<file path="src/rtl/ntt_ctrl_pkg.sv">
// Shared NTT control definitions: scheduler state encoding and transform geometry helpers.
// Pure declarations; no logic, no latency.
// Used by the TF scheduler, the NTT top FSM and the address generator.
package ntt_ctrl_pkg;

  typedef enum logic [2:0] {
    IDLE  = 3'd0,
    SEED  = 3'd1,
    WAIT  = 3'd2,
    RUN   = 3'd3,
    DRAIN = 3'd4,
    DONE  = 3'd5
  } tf_sched_state_e;

  // log2 of the polynomial degree
  function automatic int f_log2n(input int degree);
    return $clog2(degree);
  endfunction

  // exponent of the tail stage radix; zero means every stage is full radix
  function automatic int f_k2(input int degree, input int k1);
    return f_log2n(degree) % k1;
  endfunction

  // full stages plus an optional tail stage
  function automatic int f_nstage(input int degree, input int k1);
    return (f_log2n(degree) / k1) + ((f_k2(degree, k1) != 0) ? 1 : 0);
  endfunction

  // butterfly groups (twiddle reads) per stage
  function automatic int f_groups(input int degree, input int k1);
    return degree >> k1;
  endfunction

endpackage

</file>
<file path="src/rtl/tf_grp_cnt.sv">
// Group counter within one NTT stage plus the mod-8 twiddle rotation depth counter.
// Registered counts, terminal-count flag is combinational from the count register.
// Advances only when enabled; wraps to zero on an enabled terminal cycle.
module tf_grp_cnt
  import ntt_ctrl_pkg::*;
#(
  parameter int CW   = 11,
  parameter int TERM = 127
) (
  input  logic          i_clk,
  input  logic          i_rst,
  input  logic          i_clr,
  input  logic          i_en,
  output logic [CW-1:0] o_cnt,
  output logic [2:0]    o_depth,
  output logic          o_tc
);

  logic [CW-1:0] r_cnt;
  logic [2:0]    r_depth;

  assign o_tc    = (r_cnt == CW'(TERM));
  assign o_cnt   = r_cnt;
  assign o_depth = r_depth;

  // count groups; the terminal group wraps both counters for the next stage
  always_ff @(posedge i_clk) begin
    if (i_rst || i_clr) begin
      r_cnt   <= '0;
      r_depth <= '0;
    end else if (i_en) begin
      if (o_tc) begin
        r_cnt   <= '0;
        r_depth <= '0;
      end else begin
        r_cnt   <= r_cnt + CW'(1);
        r_depth <= r_depth + 3'd1;
      end
    end
  end

endmodule

</file>
<file path="src/rtl/tf_sched_ctrl.sv">
// Twiddle-factor generator sequencer: seeds, runs and drains the TF pipe over all NTT stages.
// done at start+1+NSTAGE*(1+SEED_LAT+GROUPS)+DRAIN_LAT cycles when never stalled.
// stall freezes the RUN phase (TF_ren gated same cycle); abort returns to IDLE next cycle.
module tf_sched_ctrl
  import ntt_ctrl_pkg::*;
#(
  parameter int D_WIDTH   = 64,
  parameter int DEGREE    = 2048,
  parameter int K1        = 4,
  parameter int SEED_LAT  = 3,
  parameter int DRAIN_LAT = 4
) (
  input  logic               clk,
  input  logic               rst,
  input  logic               start,
  input  logic               abort,
  input  logic               stall,
  input  logic [D_WIDTH-1:0] modulus_in,
  output logic               busy,
  output logic               done,
  output logic               TF_ren,
  output logic               TF_wen,
  output logic               LAST_STAGE,
  output logic [2:0]         l,
  output logic [2:0]         it_depth_cnt,
  output logic [D_WIDTH-1:0] ite_sw_cnt,
  output logic [D_WIDTH-1:0] ite_sw_cnt_ite3,
  output logic [D_WIDTH-1:0] modulus
);

  localparam int LOG2N  = f_log2n(DEGREE);
  localparam int K2     = f_k2(DEGREE, K1);
  localparam int NSTAGE = f_nstage(DEGREE, K1);
  localparam int GROUPS = f_groups(DEGREE, K1);
  // group counter sized by LOG2N, always wide enough for GROUPS-1
  localparam int CW     = LOG2N;
  localparam int TW     = $clog2(SEED_LAT + DRAIN_LAT + 2);

  tf_sched_state_e    r_state;
  tf_sched_state_e    w_state_nxt;
  logic [TW-1:0]      r_tmr;
  logic [2:0]         r_l;
  logic [D_WIDTH-1:0] r_mod;
  logic               r_busy;
  logic               r_done;
  logic               r_tf_wen;
  logic               r_run;

  logic               w_abort_act;
  logic               w_accept;
  logic               w_adv;
  logic               w_tc;
  logic               w_last_l;
  logic [CW-1:0]      w_cnt;
  logic [2:0]         w_depth;

  assign w_abort_act = abort && (r_state != IDLE);
  assign w_accept    = (r_state == IDLE) && start && !abort;
  assign w_adv       = (r_state == RUN) && !stall;
  assign w_last_l    = (r_l == 3'(NSTAGE - 1));

  tf_grp_cnt #(
    .CW   (CW),
    .TERM (GROUPS - 1)
  ) u_grp_cnt (
    .i_clk   (clk),
    .i_rst   (rst),
    .i_clr   (w_abort_act || (r_state == SEED)),
    .i_en    (w_adv && !w_abort_act),
    .o_cnt   (w_cnt),
    .o_depth (w_depth),
    .o_tc    (w_tc)
  );

  // next-state decode; abort outranks every other condition
  always_comb begin
    w_state_nxt = r_state;
    if (w_abort_act) begin
      w_state_nxt = IDLE;
    end else begin
      case (r_state)
        IDLE:    if (w_accept) w_state_nxt = SEED;
        SEED:    w_state_nxt = WAIT;
        WAIT:    if (r_tmr == TW'(SEED_LAT - 1)) w_state_nxt = RUN;
        RUN:     if (w_adv && w_tc) w_state_nxt = w_last_l ? DRAIN : SEED;
        DRAIN:   if (r_tmr == TW'(DRAIN_LAT - 1)) w_state_nxt = DONE;
        DONE:    w_state_nxt = IDLE;
        default: w_state_nxt = IDLE;
      endcase
    end
  end

  // dwell timer for the fixed-length WAIT and DRAIN phases, restarted on every state change
  always_ff @(posedge clk) begin
    if (rst) begin
      r_tmr <= '0;
    end else if (w_state_nxt != r_state) begin
      r_tmr <= '0;
    end else if ((r_state == WAIT) || (r_state == DRAIN)) begin
      r_tmr <= r_tmr + TW'(1);
    end
  end

  // state, registered strobes, stage index and latched modulus
  always_ff @(posedge clk) begin
    if (rst) begin
      r_state  <= IDLE;
      r_l      <= '0;
      r_mod    <= '0;
      r_busy   <= 1'b0;
      r_done   <= 1'b0;
      r_tf_wen <= 1'b0;
      r_run    <= 1'b0;
    end else begin
      r_state  <= w_state_nxt;
      r_tf_wen <= (w_state_nxt == SEED);
      r_run    <= (w_state_nxt == RUN);
      r_done   <= (w_state_nxt == DONE);
      r_busy   <= (w_state_nxt == SEED) || (w_state_nxt == WAIT) ||
                  (w_state_nxt == RUN)  || (w_state_nxt == DRAIN);
      if (w_accept) begin
        r_mod <= modulus_in;
      end
      // l drops to 0 in DONE so the tail-stage flag ends with the drain
      if (w_abort_act || w_accept || (w_state_nxt == DONE)) begin
        r_l <= '0;
      end else if ((r_state == RUN) && (w_state_nxt == SEED)) begin
        r_l <= r_l + 3'd1;
      end
    end
  end

  // TF_ren comes from the registered RUN phase, gated by this cycle's stall
  assign TF_ren          = r_run && !stall;
  assign TF_wen          = r_tf_wen;
  assign busy            = r_busy;
  assign done            = r_done;
  assign l               = r_l;
  assign modulus         = r_mod;
  assign it_depth_cnt    = w_depth;
  assign ite_sw_cnt      = D_WIDTH'(w_cnt);
  assign ite_sw_cnt_ite3 = ite_sw_cnt >> 3;
  assign LAST_STAGE      = (K2 != 0) && w_last_l;

endmodule
</file>
<file path="config.mk">
export PLATFORM = asap7
export DESIGN_NAME = tf_sched_ctrl
export DESIGN_NICKNAME = d
export VERILOG_FILES = /design/src/rtl/ntt_ctrl_pkg.sv /design/src/rtl/tf_grp_cnt.sv /design/src/rtl/tf_sched_ctrl.sv
export SDC_FILE = /design/constraint.sdc
export NUM_CORES = 1
export LEC_CHECK = 0
export BUFFER_PORTS_ARGS = -buffer_cell BUFx2_ASAP7_75t_R
export CAP_MARGIN = 20
export CORE_ASPECT_RATIO = 0.5
export CORE_MARGIN = 1
export CORE_UTILIZATION = 45
export CORNER = WC
export DETAILED_ROUTE_END_ITERATION = 8
export PLACE_DENSITY_LB_ADDON = 0.3
export SLEW_MARGIN = 5
export SYNTH_ARGS = -nofsm -noshare
export SYNTH_HDL_FRONTEND = slang
export SYNTH_HIERARCHICAL = 1
export SYNTH_MINIMUM_KEEP_SIZE = 0
export SYNTH_SLANG_ARGS = --single-unit
</file>
<file path="constraint.sdc">
# times in ps, capacitances in fF
create_clock -name clk -period 1510 [get_ports clk]
set_clock_uncertainty 20 [all_clocks]
set_input_delay 151 -clock clk [delete_from_list [all_inputs] [get_ports clk]]
set_output_delay 151 -clock clk [all_outputs]
set_load 10 [all_outputs]
</file>
; ---- Yosys cells after proc, flatten, opt, wreduce, memory -nomap -nowiden
; Cells that the tools add are included.
[classes]
n_addsub = 4
n_eq_ne = 14
mux = 9
reduce_logical = 23
[op_table]
columns = op, n
row1 = $mux 3, 7
row2 = $eq 3x2->1 const B, 5
row3 = $pmux 3 s5, 1
row4 = $add 11x1->11 const B, 1
row5 = $eq 11x7->1 const B, 1
row6 = $mux 11, 1
row7 = $eq 3x3->1 const B, 3
row8 = $eq 4x2->1 const B, 2
row9 = $logic_and 1x1->1, 8
row10 = $logic_or 1x1->1, 8
row11 = $add 3x1->3 const B, 2
row12 = $eq 3x1->1 const B, 2
row13 = $add 4x1->4 const B, 1
row14 = $reduce_or 2->1, 2
row15 = $logic_not 1->1, 3
row16 = $logic_not 3->1, 1
row17 = $ne 3x3->1, 1
row18 = $reduce_bool 3->1, 1
[word_totals]
reg_bits = 92
inputBits = 69
out_inout_bits = 203
elab_cells = 60

; ---- Depth between registers and ports, before layout
; Gate-level depths: netlist of run 1.
[depth]
depth_word = 10
depth_mapped = 11
mapped_depth_nobuf = 9

; ---- By module
; The synthesis of run 1 kept the hierarchy.
[modules_own_cells]
columns = mod, n_inst, cells_per_inst, area_each_um2, seq_area_each_um2
row1 = tf_sched_ctrl, 1, 566, 62.723, 22.745
row2 = tf_grp_cnt, 1, 78, 10.031, 4.082

; ---- Worst setup path before layout of run 1
; OpenSTA, ideal clock, no wires.
[synth_timing]
path_type = register -> register
startpoint = register u_grp_cnt.r_cnt[9], in the netlist u_grp_cnt/o_cnt[9]
endpoint = register r_tmr[3]
setup_ps = 30.0
t_arrival_ps = 553.9
t_required_ps = 1460.0
path_slack_ps = 906.1
path_stages_with_launch = 10
path_buffers = 0
synth_period_minus_slack_ps = 603.9
cell_sequence = DFFHQNx1 -> INVx1 -> OR5x1 -> NOR3x1 -> INVx1 -> OR5x1 -> AND3x1 -> OA31x2 -> XNOR2x2 -> AND4x1
[synth_between]
elab_chain_cells = 7
[synth_lines]
columns = element, line
row1 = start: declaration, tf_grp_cnt.sv:19  ; logic [CW-1:0] r_cnt;
row2 = start signal: assignment, tf_grp_cnt.sv:36  ; r_cnt <= r_cnt + CW'(1);
row3 = $eq 11x7->1, tf_grp_cnt.sv:22  ; assign o_tc = (r_cnt == CW'(TERM));
row4 = via w_tc, tf_sched_ctrl.sv:52  ; logic w_tc;
row5 = $logic_and 1x1->1, tf_sched_ctrl.sv:85  ; RUN: if (w_adv && w_tc) w_state_nxt = w_last_l ? DRAIN : SEED;
row6 = $mux 3, tf_sched_ctrl.sv:85
row7 = $pmux 3 s5, tf_sched_ctrl.sv:81  ; case (r_state)
row8 = $mux 3, tf_sched_ctrl.sv:78  ; if (w_abort_act) begin
row9 = $ne 3x3->1, tf_sched_ctrl.sv:97  ; end else if (w_state_nxt != r_state) begin
row10 = $reduce_or 2->1 (no source line), --
row11 = end signal: assignment, tf_sched_ctrl.sv:100  ; r_tmr <= r_tmr + TW'(1);
row12 = end: declaration, tf_sched_ctrl.sv:41  ; logic [TW-1:0] r_tmr;
; The timed path passes the listed nets, and every way through them passes these cells.
; A chain may end at the register's enable or synchronous reset.

; ---- Worst setup path in the final report of run 1
[layout_timing]
startpoint = register r_state[2]
endpoint = register r_tmr[3]
[layout_between]
elab_chain_cells = 8
elab_cells_between_ends = 20
classes_between = eq/ne (5) / mux (6) / reduce/logical (9)
[layout_lines]
columns = element, line
row1 = start: declaration, tf_sched_ctrl.sv:39  ; tf_sched_state_e r_state;
row2 = start signal: assignment, tf_sched_ctrl.sv:115  ; r_state <= w_state_nxt;
row3 = $eq 3x2->1 or $logic_not 3->1 (tied branches), "tf_sched_ctrl.sv:59, tf_sched_ctrl.sv:81, tf_sched_ctrl.sv:58"
row4 = "$logic_and 1x1->1, on equally long branches", "tf_sched_ctrl.sv:59, tf_sched_ctrl.sv:58"
row5 = "$logic_and 1x1->1, on equally long branches", "tf_sched_ctrl.sv:85, tf_sched_ctrl.sv:58"
row6 = "$mux 3, on equally long branches", "tf_sched_ctrl.sv:85, tf_sched_ctrl.sv:82"
row7 = $pmux 3 s5, tf_sched_ctrl.sv:81
row8 = $mux 3, tf_sched_ctrl.sv:78
row9 = $ne 3x3->1, tf_sched_ctrl.sv:97
row10 = $reduce_or 2->1 (no source line), --
; Several ways; a longest one is shown, not always the timed one.

==> reports/results.tsv, run 1 <==
stage	metric	value	unit
run_status	run status	finished, final reports clean	
worst_setup_path	Required @ worst endpoint	1562	ps
worst_setup_path	CP bufs+invs	3	
final_layout	Reg area	26.83	um2
drt	number of remaining DRC errors	0	
yosys	flops & latches, synth	92	
sta	Slew Viols, Final	0	
worst_setup_path	startpoint types	register	
global_route	GR Util M3	13.37	%
final_layout	layout cell share with drive strength beyond 1	49.38	%
clocking	Post CTS Setup Buffer Count	0	
final_layout	Final nets	789	
global_route	gr busiest metal	M2	
yosys	Async SR Flop Fraction	0	%
sta	FMAX	1255	MHz
power	net switching power	0.05307	mW
sta	Total Neg Setup Slack	0	ps
final_layout	Multi-input gate area	25.57	um2
worst_hold_path	hold path depth	3	
yosys	Mapped Avg Cell Area	0.1130	um2
sta	Worst slew margin	9.380	%
power	Int Power	0.08365	mW
yosys	sequential element share of the synthesized area	36.87	%
sta	Final min period	796.5	ps
power	Power per Cell Area	1785	mW/mm2
worst_setup_path	delay-heaviest family, CP	buffers and inverters	
power	Clock Power Share	23.8	%
place	placed cell count	775	
final_layout	fillers	844	
worst_setup_path	crit path kind	reg2reg	
global_route	grt M2 use	16.27	%
worst_setup_path	R2R cell count	7	
clocking	CTS tree	done	
drt	first drt pass iteration count	2	
floorplan	die height	10.99	um
yosys	mapped cell area	72.75	um2
worst_setup_path	CP max-delay cell	INVx3	
worst_setup_path	FF-to-FF Start	r_state[2]$_SDFF_PP0_	
clocking	later-pin clock latency in the skew report	94	ps
floorplan	num ports	272	
worst_setup_path	critical path startpoint	r_state[2]$_SDFF_PP0_	
worst_setup_path	crit-path max FO	66	
final_layout	final non-filler cell total	791	
power	sequential share of power	44.7	%
place	gp weighted congestion	0.5794	
sta	Hold Vio Cnt, Final	0	
worst_hold_path	min-delay worst type	in2reg	
place	Final HPWL DP	1054	um
floorplan	Starting Density	45.55	%
sta	RSZ-0062 raised after global routing	no	
worst_setup_path	critical path depth	7	
global_route	vias in the first global route	4828	
final_layout	Inserted Diodes	0	
floorplan	Core ar.	159.7	um2
global_route	Congestion Overflow GR	0	
global_route	largest net degree at the start of global routing	67	
drt	vias	4769	
worst_setup_path	Crit Reg-Reg Endpoint	r_tmr[3]$_SDFFE_PP0P_	
worst_setup_path	Cell Chain, Critical Path	INVx1, OR4x1, BUFx3, INVx3, OA31x2, XNOR2x2, AND4x1	
sta	crit share post-route	52.75	%
clocking	cts bufs inserted	9	
sta	final setup violation count	0	
worst_setup_path	worst reg2reg setup slack	713	ps
power	Switching Share	38.54	%
clocking	H-tree Lvls	3	
clocking	CTS resizes	0	
worst_hold_path	Hold Path Sink	r_state[2]$_SDFF_PP0_	
yosys	Synth cell types	35	
place	number of port buffers	162	
clocking	Clock Pin Slew Worst Setup and Hold Paths	42	ps
worst_hold_path	Hold Path Origin	rst	
global_route	global-route wire length before repair	2191	um
floorplan	Die Wd	19.98	um
yosys	Mapped Cells	644	
worst_setup_path	WP data arrival	849	ps
power	peak supply drop	0.4237	mV
clocking	Clock Path Buffers	2	
global_route	M4 Track Usage GR	4.292	%
clocking	hold-fix buffers at CTS	0	
global_route	Total GRT Usage	7.575	%
clocking	clock sinks	92	
worst_setup_path	Worst Setup End Kind	register	
floorplan	die area	219.6	um2
drt	vias per cell	6.029	
final_layout	Synth-to-Final Area Change	6.032	%
drt	DR iter-0 viols	73	
power	Logic pwr share	31.5	%
clocking	CTS root buffer	BUFx4	
yosys	Top FF cell, synth	DFFHQNx1	
power	Leak	988.0	nW
worst_setup_path	crit-path max cell delay	139	ps
drt	antenna violation net count after detailed routing	0	
sta	Worst-Margin Slew	290.0	ps
run	max-cap violations	0	
sta	Hold WS	75.72	ps
yosys	Synth warnings	33	
drt	drt wl/cell	1.736	um
drt	routed wire length	1373	um
floorplan	row cnt	33	
[routing by layer]
metal	wire length, um	vias up
M1	-	1902
M2	546	2379
M3	570	353
M4	155	135
M5	100	0
M6	0	0
M7	0	-
[worst min-delay path, cell delays in order]
cell and delay, ps:
BUFx2 29, OR3x1 26, INVx1 10
[synth_stat cells, types with 2 or more instances]
cell        n  area, um2
BUFx2     186      13.56
XOR2x2      2     0.3208
NAND2x1     6     0.5249
OR4x1       5     0.5103
OR2x2      68      5.949
INVx1      97      4.243
INVx2       2     0.1166
BUFx3      11     0.9623
OAI21x1     6     0.6998
OA21x2     11      1.123
NOR3x1      2     0.3208
BUFx6f      9      1.312
DFFHQNx1   92      26.83
AO21x1      3     0.2624
AND5x1      2     0.2333
OR3x1      10     0.8748
AND3x1     21      1.837
AND2x2     11     0.9623
AND4x1      3     0.3062
XNOR2x2    10      1.604
NOR2x1      6     0.5249
OA211x2    67      7.815
OR5x1       2     0.2333
[area by class of cell]
type | count | share of cell area [%]
Multi-Input combinational cell | 245 | 33.15
Inverter | 99 | 5.689
Tap cell | 66 | 2.495
Tie cell | 109 | 6.180
Clock buffer | 12 | 1.701
Timing Repair Buffer | 164 | 15.52
Sequential cell | 92 | 34.78
Clock inverter | 4 | 0.4914
[cell families after synthesis]
kind of cell / after synthesis / share of synthesized area, %
AOI/OAI and AO/OA: 92 / 14.71
xor gates and xnor gates: 13 / 2.886
buffers and inverters: 306 / 27.92
DFF: 92 / 36.87
other: 1 / 0.06012
and+or+nand+nor: 140 / 17.56
[worst max-delay path by stage]
stage | end | slack, ps
2_1_floorplan | r_tmr[3]$_SDFFE_PP0P_ | 906
3_3_place_gp | r_tmr[3]$_SDFFE_PP0P_ | 757
3_5_place_dp | r_tmr[3]$_SDFFE_PP0P_ | 748
4_1_cts | r_tmr[3]$_SDFFE_PP0P_ | 735
5_1_grt | r_tmr[3]$_SDFFE_PP0P_ | 681
6_report | r_tmr[3]$_SDFFE_PP0P_ | 713
[power groups by stage]
stage | clock network, mW | registers [mW] | logic [mW]
6_report | 0.0328 | 0.0615 | 0.0434
5_1_grt | 0.0352 | 0.0616 | 0.0447
4_1_cts | 0.0335 | 0.0615 | 0.0433
3_5_place_dp | 0 | 0.0639 | 0.0432
3_3_place_gp | 0 | 0.0639 | 0.0432
2_1_floorplan | 0 | 0.0638 | 0.0441
[per-stage QoR]
stage / util (%) / power (mW) / cell area, um2 / setup WS, ps
5_1_grt: 48.29 / 0.1416 / 77.14 / 681.0
6_report: 48.29 / 0.1377 / 77.14 / 713.5
3_5_place_dp: 47.23 / 0.1072 / 75.45 / 747.7
2_1_floorplan: - / 0.1079 / 77.48 / 906.1
4_1_cts: 48.29 / 0.1384 / 77.14 / 735.4
3_3_place_gp: 47.23 / 0.1071 / 75.45 / 756.7
[registers in the layout (all words and copies together), names as in the netlist]
register and cells:
modulus 64, u_grp_cnt/o_cnt 11, r_tmr 4, l 3
r_state 3, u_grp_cnt/o_depth 3, TF_wen 1, busy 1
done 1, r_run 1
[cell usage in the layout (no fill, tap or decap), types with 2 or more instances in the layout]
cell type	count
OA211x2	67
NOR3x1	2
NOR2x1	6
OR5x1	2
OAI21x1	6
AO21x1	3
BUFx2	164
INVx1	96
OR3x1	10
AND3x1	21
XNOR2x2	10
INVx3	2
OR4x1	5
AND2x2	11
INVx5	3
DFFHQNx1	92
NAND2x1	6
OA21x2	11
BUFx4	9
AND4x1	3
XOR2x2	2
OR2x2	68
AND5x1	2
INVx2	2
TIELOx1	109
No activity file was read; power rests on OpenSTA's default activity.
==> run 2: changes to the inputs <==
==> constraint.sdc (replaced) <==
# times in ps, capacitances in fF
create_clock -name clk -period 780 [get_ports clk]
set_clock_uncertainty 20 [all_clocks]
set_input_delay 78 -clock clk [delete_from_list [all_inputs] [get_ports clk]]
set_output_delay 78 -clock clk [all_outputs]
set_load 10 [all_outputs]
==> run 2 against run 1 <==
  * Sequential share of layout area shrank 0.37 points
  * Cell area grew 1.1%
  * Count of clock-buffer cells in the layout is the same
  * Register-to-register slack lost 530 ps
  * Sequential power grew 93%
  * Non-clock buffer count grew 2
  * Combinational power grew 92%
  * Critical endpoint unchanged
==> reports/results.tsv, run 2 (synthesized netlist as in run 1, its figures left out) <==
stage	metric	value	unit	change
run	max-cap violations	0		unchanged
floorplan	num ports	272		unchanged
worst_hold_path	Hold Path Origin	rst		
place	placed cell count	776		+0.13%
place	post-place setup slack	191.5	ps	-556.3 ps
global_route	Total GRT Usage	7.713	%	+0.14 points
worst_hold_path	min-delay worst type	in2reg		
drt	DR iter-0 viols	137		+88%
power	total power	0.2790	mW	+100%
final_layout	layout cell share with drive strength beyond 1	49.52	%	+0.14 points
sta	Final min period	594.7	ps	-201.8 ps
clocking	Post CTS Setup Buffer Count	0		unchanged
power	Power per Cell Area	3578	mW/mm2	+100%
place	gp weighted congestion	0.5807		+0.22%
drt	routed wl M4	171	um	+10%
final_layout	most frequent cells in the layout	165 x BUFx2, 109 x TIELOx1, 96 x INVx1, 92 x DFFHQNx1, 68 x OR2x2		
floorplan	row cnt	33		unchanged
global_route	Congestion Overflow GR	0		unchanged
worst_setup_path	crit-path max FO	48		-27%
worst_setup_path	Required @ worst endpoint	833	ps	-729 ps
floorplan	Die Wd	19.98	um	unchanged
clocking	clock sinks	92		unchanged
clocking	Clock Pin Slew Worst Setup and Hold Paths	44	ps	+2 ps
sta	Hold Vio Cnt, Final	0		unchanged
sta	Slew Viols, Final	0		unchanged
worst_setup_path	Worst Setup End Kind	register		
global_route	largest net degree at the start of global routing	66		-1.5%
floorplan	die area	219.6	um2	unchanged
drt	vias per cell	6.072		+0.71%
place	number of port buffers	162		unchanged
sta	Total Neg Setup Slack	0	ps	unchanged
sta	RSZ-0062 raised after global routing	no		
final_layout	Synth-to-Final Area Change	7.175	%	
floorplan	Core ar.	159.7	um2	unchanged
worst_setup_path	WP data arrival	648	ps	-201 ps
final_layout	final non-filler cell total	793		+0.25%
worst_setup_path	crit path kind	reg2reg		
final_layout	Util after Layout	48.81	%	+0.52 points
floorplan	die height	10.99	um	unchanged
sta	FMAX	1682	MHz	+34%
clocking	CTS tree	done		
clocking	CTS root buffer	BUFx4		
sta	crit share post-route	76.24	%	+23 points
clocking	later-pin clock latency in the skew report	96	ps	+2 ps
drt	Routed M3 length	561	um	-1.6%
final_layout	Largest register FFs	64		unchanged
sta	worst setup margin	185.3	ps	-528.2 ps
final_layout	Design Area, Final	77.97	um2	+1.1%
power	peak supply drop	0.8950	mV	+110%
drt	number of remaining DRC errors	0		unchanged
final_layout	most common cell after layout, fill and taps aside	BUFx2		
clocking	H-tree Lvls	3		unchanged
place	Final HPWL DP	1068	um	+1.3%
drt	routed wire length	1398	um	+1.8%
global_route	global-route wire length before repair	2216	um	+1.1%
worst_setup_path	FF-to-FF Start	r_state[2]$_SDFF_PP0_		
final_layout	fillers	863		+2.3%
clocking	Clock Path Buffers	2		unchanged
power	Leak	1002	nW	+1.4%
drt	wire length on M2	561	um	+2.7%
run_status	run status	finished, final reports clean		
sta	Worst-Margin Slew	232.4	ps	-57.58 ps
drt	first drt pass iteration count	4		+2
floorplan	Starting Density	45.55	%	unchanged
sta	Worst slew margin	27.38	%	+18 points
worst_setup_path	critical path startpoint	r_state[2]$_SDFF_PP0_		
final_layout	Final nets	791		+0.25%
sta	final setup violation count	0		unchanged
drt	Highest Signal Layer	M5		
worst_setup_path	startpoint types	register		
drt	vias	4815		+0.96%
drt	drt wl/cell	1.763	um	+1.6%
global_route	vias in the first global route	4749		-1.6%
drt	antenna violation net count after detailed routing	0		unchanged
final_layout	Inserted Diodes	0		unchanged
place	placed instance area	75.52	um2	about the same
sta	Hold WS	27.30	ps	-48.42 ps
clocking	cts bufs inserted	9		unchanged
==> run 2: report_power, final <==
part           switching, mW  total [mW]  internal [mW]
clock network         0.0393      0.0768         0.0374
logic                 0.0633      0.0834         0.0193
registers            0.00173       0.119          0.117
total                  0.104       0.279          0.174
==> run 2: routing by layer <==
metal  track usage [%]  vias to the layer above
M1                   -                     1904
M2               17.14                     2396
M3               13.07                      381
M4               4.537                      134
M5               3.436                        0
M6                   0                        0
M7                   0                        -
==> run 2: worst max-delay path, cell delays in order (launching register included) <==
cell      delay, ps
DFFHQNx1        138
INVx1            65
OR4x1            80
INVx3            77
OA31x2           99
XNOR2x2          45
AND4x1           44
==> run 2: what timing repair did <==
action                                 in CTS  in global routing
gates resized for setup                     0                  0
hold buffers                                0                  1
endpoints found under the hold margin       0                  1
==> run 2: path summary, 6_finish.rpt <==
| check | endpoint | slack (ps) | depth (start not counted) |
|---|---|---|---|
| worst min-delay path | r_state[2]$_SDFF_PP0_ | 27 | 4 |
| worst min register to register | u_grp_cnt/o_cnt[6]$_SDFFE_PP0P_ | 81 | 1 |
| worst max register to register | r_tmr[3]$_SDFFE_PP0P_ | 185 | 6 |
| worst max-delay path | r_tmr[3]$_SDFFE_PP0P_ | 185 | 6 |
==> run 2: layout make-up <==
type | instances | area (um2) | area share [%]
tie | 109 | 4.768 | 6.114
multi-input combinational | 245 | 25.57 | 32.80
sequential | 92 | 26.83 | 34.41
timing repair buffer | 166 | 12.12 | 15.54
tap | 66 | 1.925 | 2.468
clock inverter | 4 | 0.6124 | 0.7853
inverter | 99 | 4.389 | 5.628
clock buffer | 12 | 1.764 | 2.263
==> run 3: changes to the inputs <==
--- a/config.mk
+++ b/config.mk
@@ -9,7 +9,7 @@
 export CAP_MARGIN = 20
 export CORE_ASPECT_RATIO = 0.5
 export CORE_MARGIN = 1
-export CORE_UTILIZATION = 45
+export CORE_UTILIZATION = 44
 export CORNER = WC
 export DETAILED_ROUTE_END_ITERATION = 8
 export PLACE_DENSITY_LB_ADDON = 0.3
==> constraint.sdc (replaced) <==
# times in ps, capacitances in fF
create_clock -name clk -period 523 [get_ports clk]
set_clock_uncertainty 20 [all_clocks]
set_input_delay 52.3 -clock clk [delete_from_list [all_inputs] [get_ports clk]]
set_output_delay 52.3 -clock clk [all_outputs]
set_load 10 [all_outputs]
==> run 3 against run 2 <==
  * Combinational power grew 50%
  * Final cell count grew 3.3%
  * Worst setup slack lost 190 ps
  * The run now ends with negative setup slack unresolved
  * Clock power grew 30%
  * Count of clock-buffer cells in the layout is the same
  * Largest power group unchanged
  * Sequential cell count is the same
  * Critical path type unchanged
  * Sequential share of layout area shrank 0.71 points
  * Register-to-register slack lost 190 ps
  * Cell area grew 2.1%
  * Non-clock buffer count grew 27
  * Hold slack lost 17 ps
==> reports/results.tsv, run 3 (synthesized netlist as in run 1, its figures left out) <==
stage	metric	value	unit	change
drt	vias per cell	5.956		-1.9%
place	placed cell count	799		+3.0%
run	max-cap violations	0		unchanged
final_layout	Reg area	26.83	um2	unchanged
power	Leak	1053	nW	+5.0%
final_layout	Largest register FFs	64		unchanged
sta	worst setup margin	-5.000	ps	-190.3 ps
worst_setup_path	worst reg2reg setup slack	-5	ps	-190 ps
global_route	vias in the first global route	4941		+4.0%
drt	first drt pass iteration count	3		-1
drt	Routed M3 length	610	um	+8.7%
power	Power per Cell Area	5042	mW/mm2	+41%
clocking	CTS tree	done		
sta	Hold Vio Cnt, Final	0		unchanged
final_layout	Final nets	818		+3.4%
final_layout	most common cell after layout, fill and taps aside	BUFx2		
sta	FMAX	1894	MHz	+13%
final_layout	layout cell share with drive strength beyond 1	52.06	%	+2.5 points
clocking	CTS root buffer	BUFx4		
worst_hold_path	min-delay worst type	in2reg		
drt	routed wire length	1448	um	+3.6%
worst_hold_path	Hold Path Sink	u_grp_cnt/o_cnt[6]$_SDFFE_PP0P_		
final_layout	fillers	860		-0.35%
worst_setup_path	crit path kind	reg2reg		
worst_setup_path	FF-to-FF Start	u_grp_cnt/o_cnt[7]$_SDFFE_PP0P_		
worst_setup_path	Worst Setup End Kind	register		
drt	routed wl M4	193	um	+13%
final_layout	Synth-to-Final Area Change	9.419	%	
sta	Worst-Margin Slew	180.8	ps	-51.55 ps
drt	Highest Signal Layer	M5		
floorplan	Core ar.	161.7	um2	+1.2%
drt	DR iter-0 viols	80		-42%
clocking	cts bufs inserted	9		unchanged
worst_setup_path	Required @ worst endpoint	574	ps	-259 ps
worst_setup_path	startpoint types	register		
floorplan	Starting Density	45.00	%	-0.54 points
clocking	clock sinks	92		unchanged
clocking	Clock Pin Slew Worst Setup and Hold Paths	41	ps	-3 ps
sta	Worst slew margin	43.49	%	+16 points
sta	Slew Viols, Final	0		unchanged
sta	Total Neg Setup Slack	-7.690	ps	-7.690 ps
worst_setup_path	crit-path max FO	3		-94%
worst_setup_path	R2R cell count	9		+3
worst_setup_path	Crit Reg-Reg Endpoint	r_tmr[3]$_SDFFE_PP0P_		
sta	crit share post-route	101.0	%	+25 points
place	number of port buffers	162		unchanged
sta	RSZ-0062 raised after global routing	yes		
drt	vias	4878		+1.3%
drt	wire length on M2	528	um	-5.9%
final_layout	most frequent cells in the layout	187 x BUFx2, 109 x TIELOx1, 92 x DFFHQNx1, 91 x INVx1, 68 x OR2x2		
drt	antenna violation net count after detailed routing	0		unchanged
worst_setup_path	WP data arrival	579	ps	-69 ps
floorplan	die area	223.9	um2	+2.0%
floorplan	num ports	272		unchanged
worst_hold_path	Hold Path Origin	rst		
final_layout	Inserted Diodes	0		unchanged
place	Final HPWL DP	1113	um	+4.2%
global_route	global-route wire length before repair	2237	um	+0.95%
global_route	Congestion Overflow GR	0		unchanged
final_layout	final non-filler cell total	819		+3.3%
floorplan	die height	11.09	um	+0.93%
sta	Hold WS	10.28	ps	-17.02 ps
sta	final setup violation count	2		+2
run_status	failing checks	negative setup slack		
global_route	Total GRT Usage	7.693	%	-0.020 points
clocking	Clock Path Buffers	2		unchanged
clocking	later-pin clock latency in the skew report	95	ps	about the same
power	peak supply drop	1.216	mV	+36%
power	total power	0.4014	mW	+44%
clocking	H-tree Lvls	3		unchanged
place	gp weighted congestion	0.5419		-6.7%
worst_hold_path	hold path depth	4		unchanged
final_layout	Multi-input gate area	25.59	um2	about the same
sta	Final min period	528.0	ps	-66.68 ps
run_status	run status	finished, violations left		
global_route	largest net degree at the start of global routing	66		unchanged
floorplan	Die Wd	20.19	um	+1.0%
floorplan	row cnt	33		unchanged
drt	drt wl/cell	1.768	um	+0.29%
drt	number of remaining DRC errors	0		unchanged
run 3: routing by layer:
layer | global-route usage (%) | vias to the layer above
M6 | 0 | 0
M5 | 3.909 | 0
M7 | 0 | -
M2 | 15.55 | 2444
M1 | - | 1957
M4 | 4.998 | 128
M3 | 13.68 | 349
run 3: how the worst max path moves through the flow:
stage,startpoint,endpoint,slack [ps],cells after the start
detailed placement,u_grp_cnt/o_cnt[7]$_SDFFE_PP0P_,busy$_SDFF_PP0_,1,10
floorplan,u_grp_cnt/o_cnt[9]$_SDFFE_PP0P_,r_tmr[3]$_SDFFE_PP0P_,-36,9
global placement,u_grp_cnt/o_cnt[7]$_SDFFE_PP0P_,busy$_SDFF_PP0_,5,10
global route,u_grp_cnt/o_cnt[7]$_SDFFE_PP0P_,r_tmr[3]$_SDFFE_PP0P_,-15,9
CTS,u_grp_cnt/o_cnt[7]$_SDFFE_PP0P_,r_tmr[3]$_SDFFE_PP0P_,-4,9
finish,u_grp_cnt/o_cnt[7]$_SDFFE_PP0P_,r_tmr[3]$_SDFFE_PP0P_,-5,9
run 3: power breakdown:
part / internal, mW / total [mW] / switching (mW)
sequential: 0.174 / 0.177 / 0.00256
combinational: 0.0293 / 0.125 / 0.0946
clock: 0.0454 / 0.0995 / 0.0541
total: 0.249 / 0.401 / 0.151
run 3: worst max-delay path: stages (launching register included):
cell	delay, ps
DFFHQNx1	96
INVx3	15
OR5x1	82
NOR3x1	21
INVx1	18
OR5x1	81
AND3x2	40
OA31x2	40
XNOR2x2	46
AND4x1	44
run 3: stage by stage:
step	worst slack (ps)	utilization, %	area, um2
floorplan	-36.14	-	77.59
finish	-5.000	49.24	79.61
global placement	5.355	47.89	77.42
global route	-15.31	49.24	79.61
CTS	-4.413	49.20	79.53
detailed placement	1.121	47.89	77.42
run 3: final cells by class:
type / instances / area share [%]
repair buffers: 193 / 17.88
inverters: 99 / 5.659
flip-flops and latches: 92 / 33.70
tie cells: 109 / 5.989
multi-input cells: 245 / 32.14
clock buffers: 12 / 1.941
well taps: 66 / 2.418
clock inverters: 3 / 0.2747
run 3: what timing repair did:
action / CTS / global route
gates resized for setup: 3 / 0
setup buffers: 2 / 1
hold endpoints to repair: 2 / 0
pin swaps: 4 / 6
setup endpoints to repair: 5 / 10
hold buffers: 2 / 0
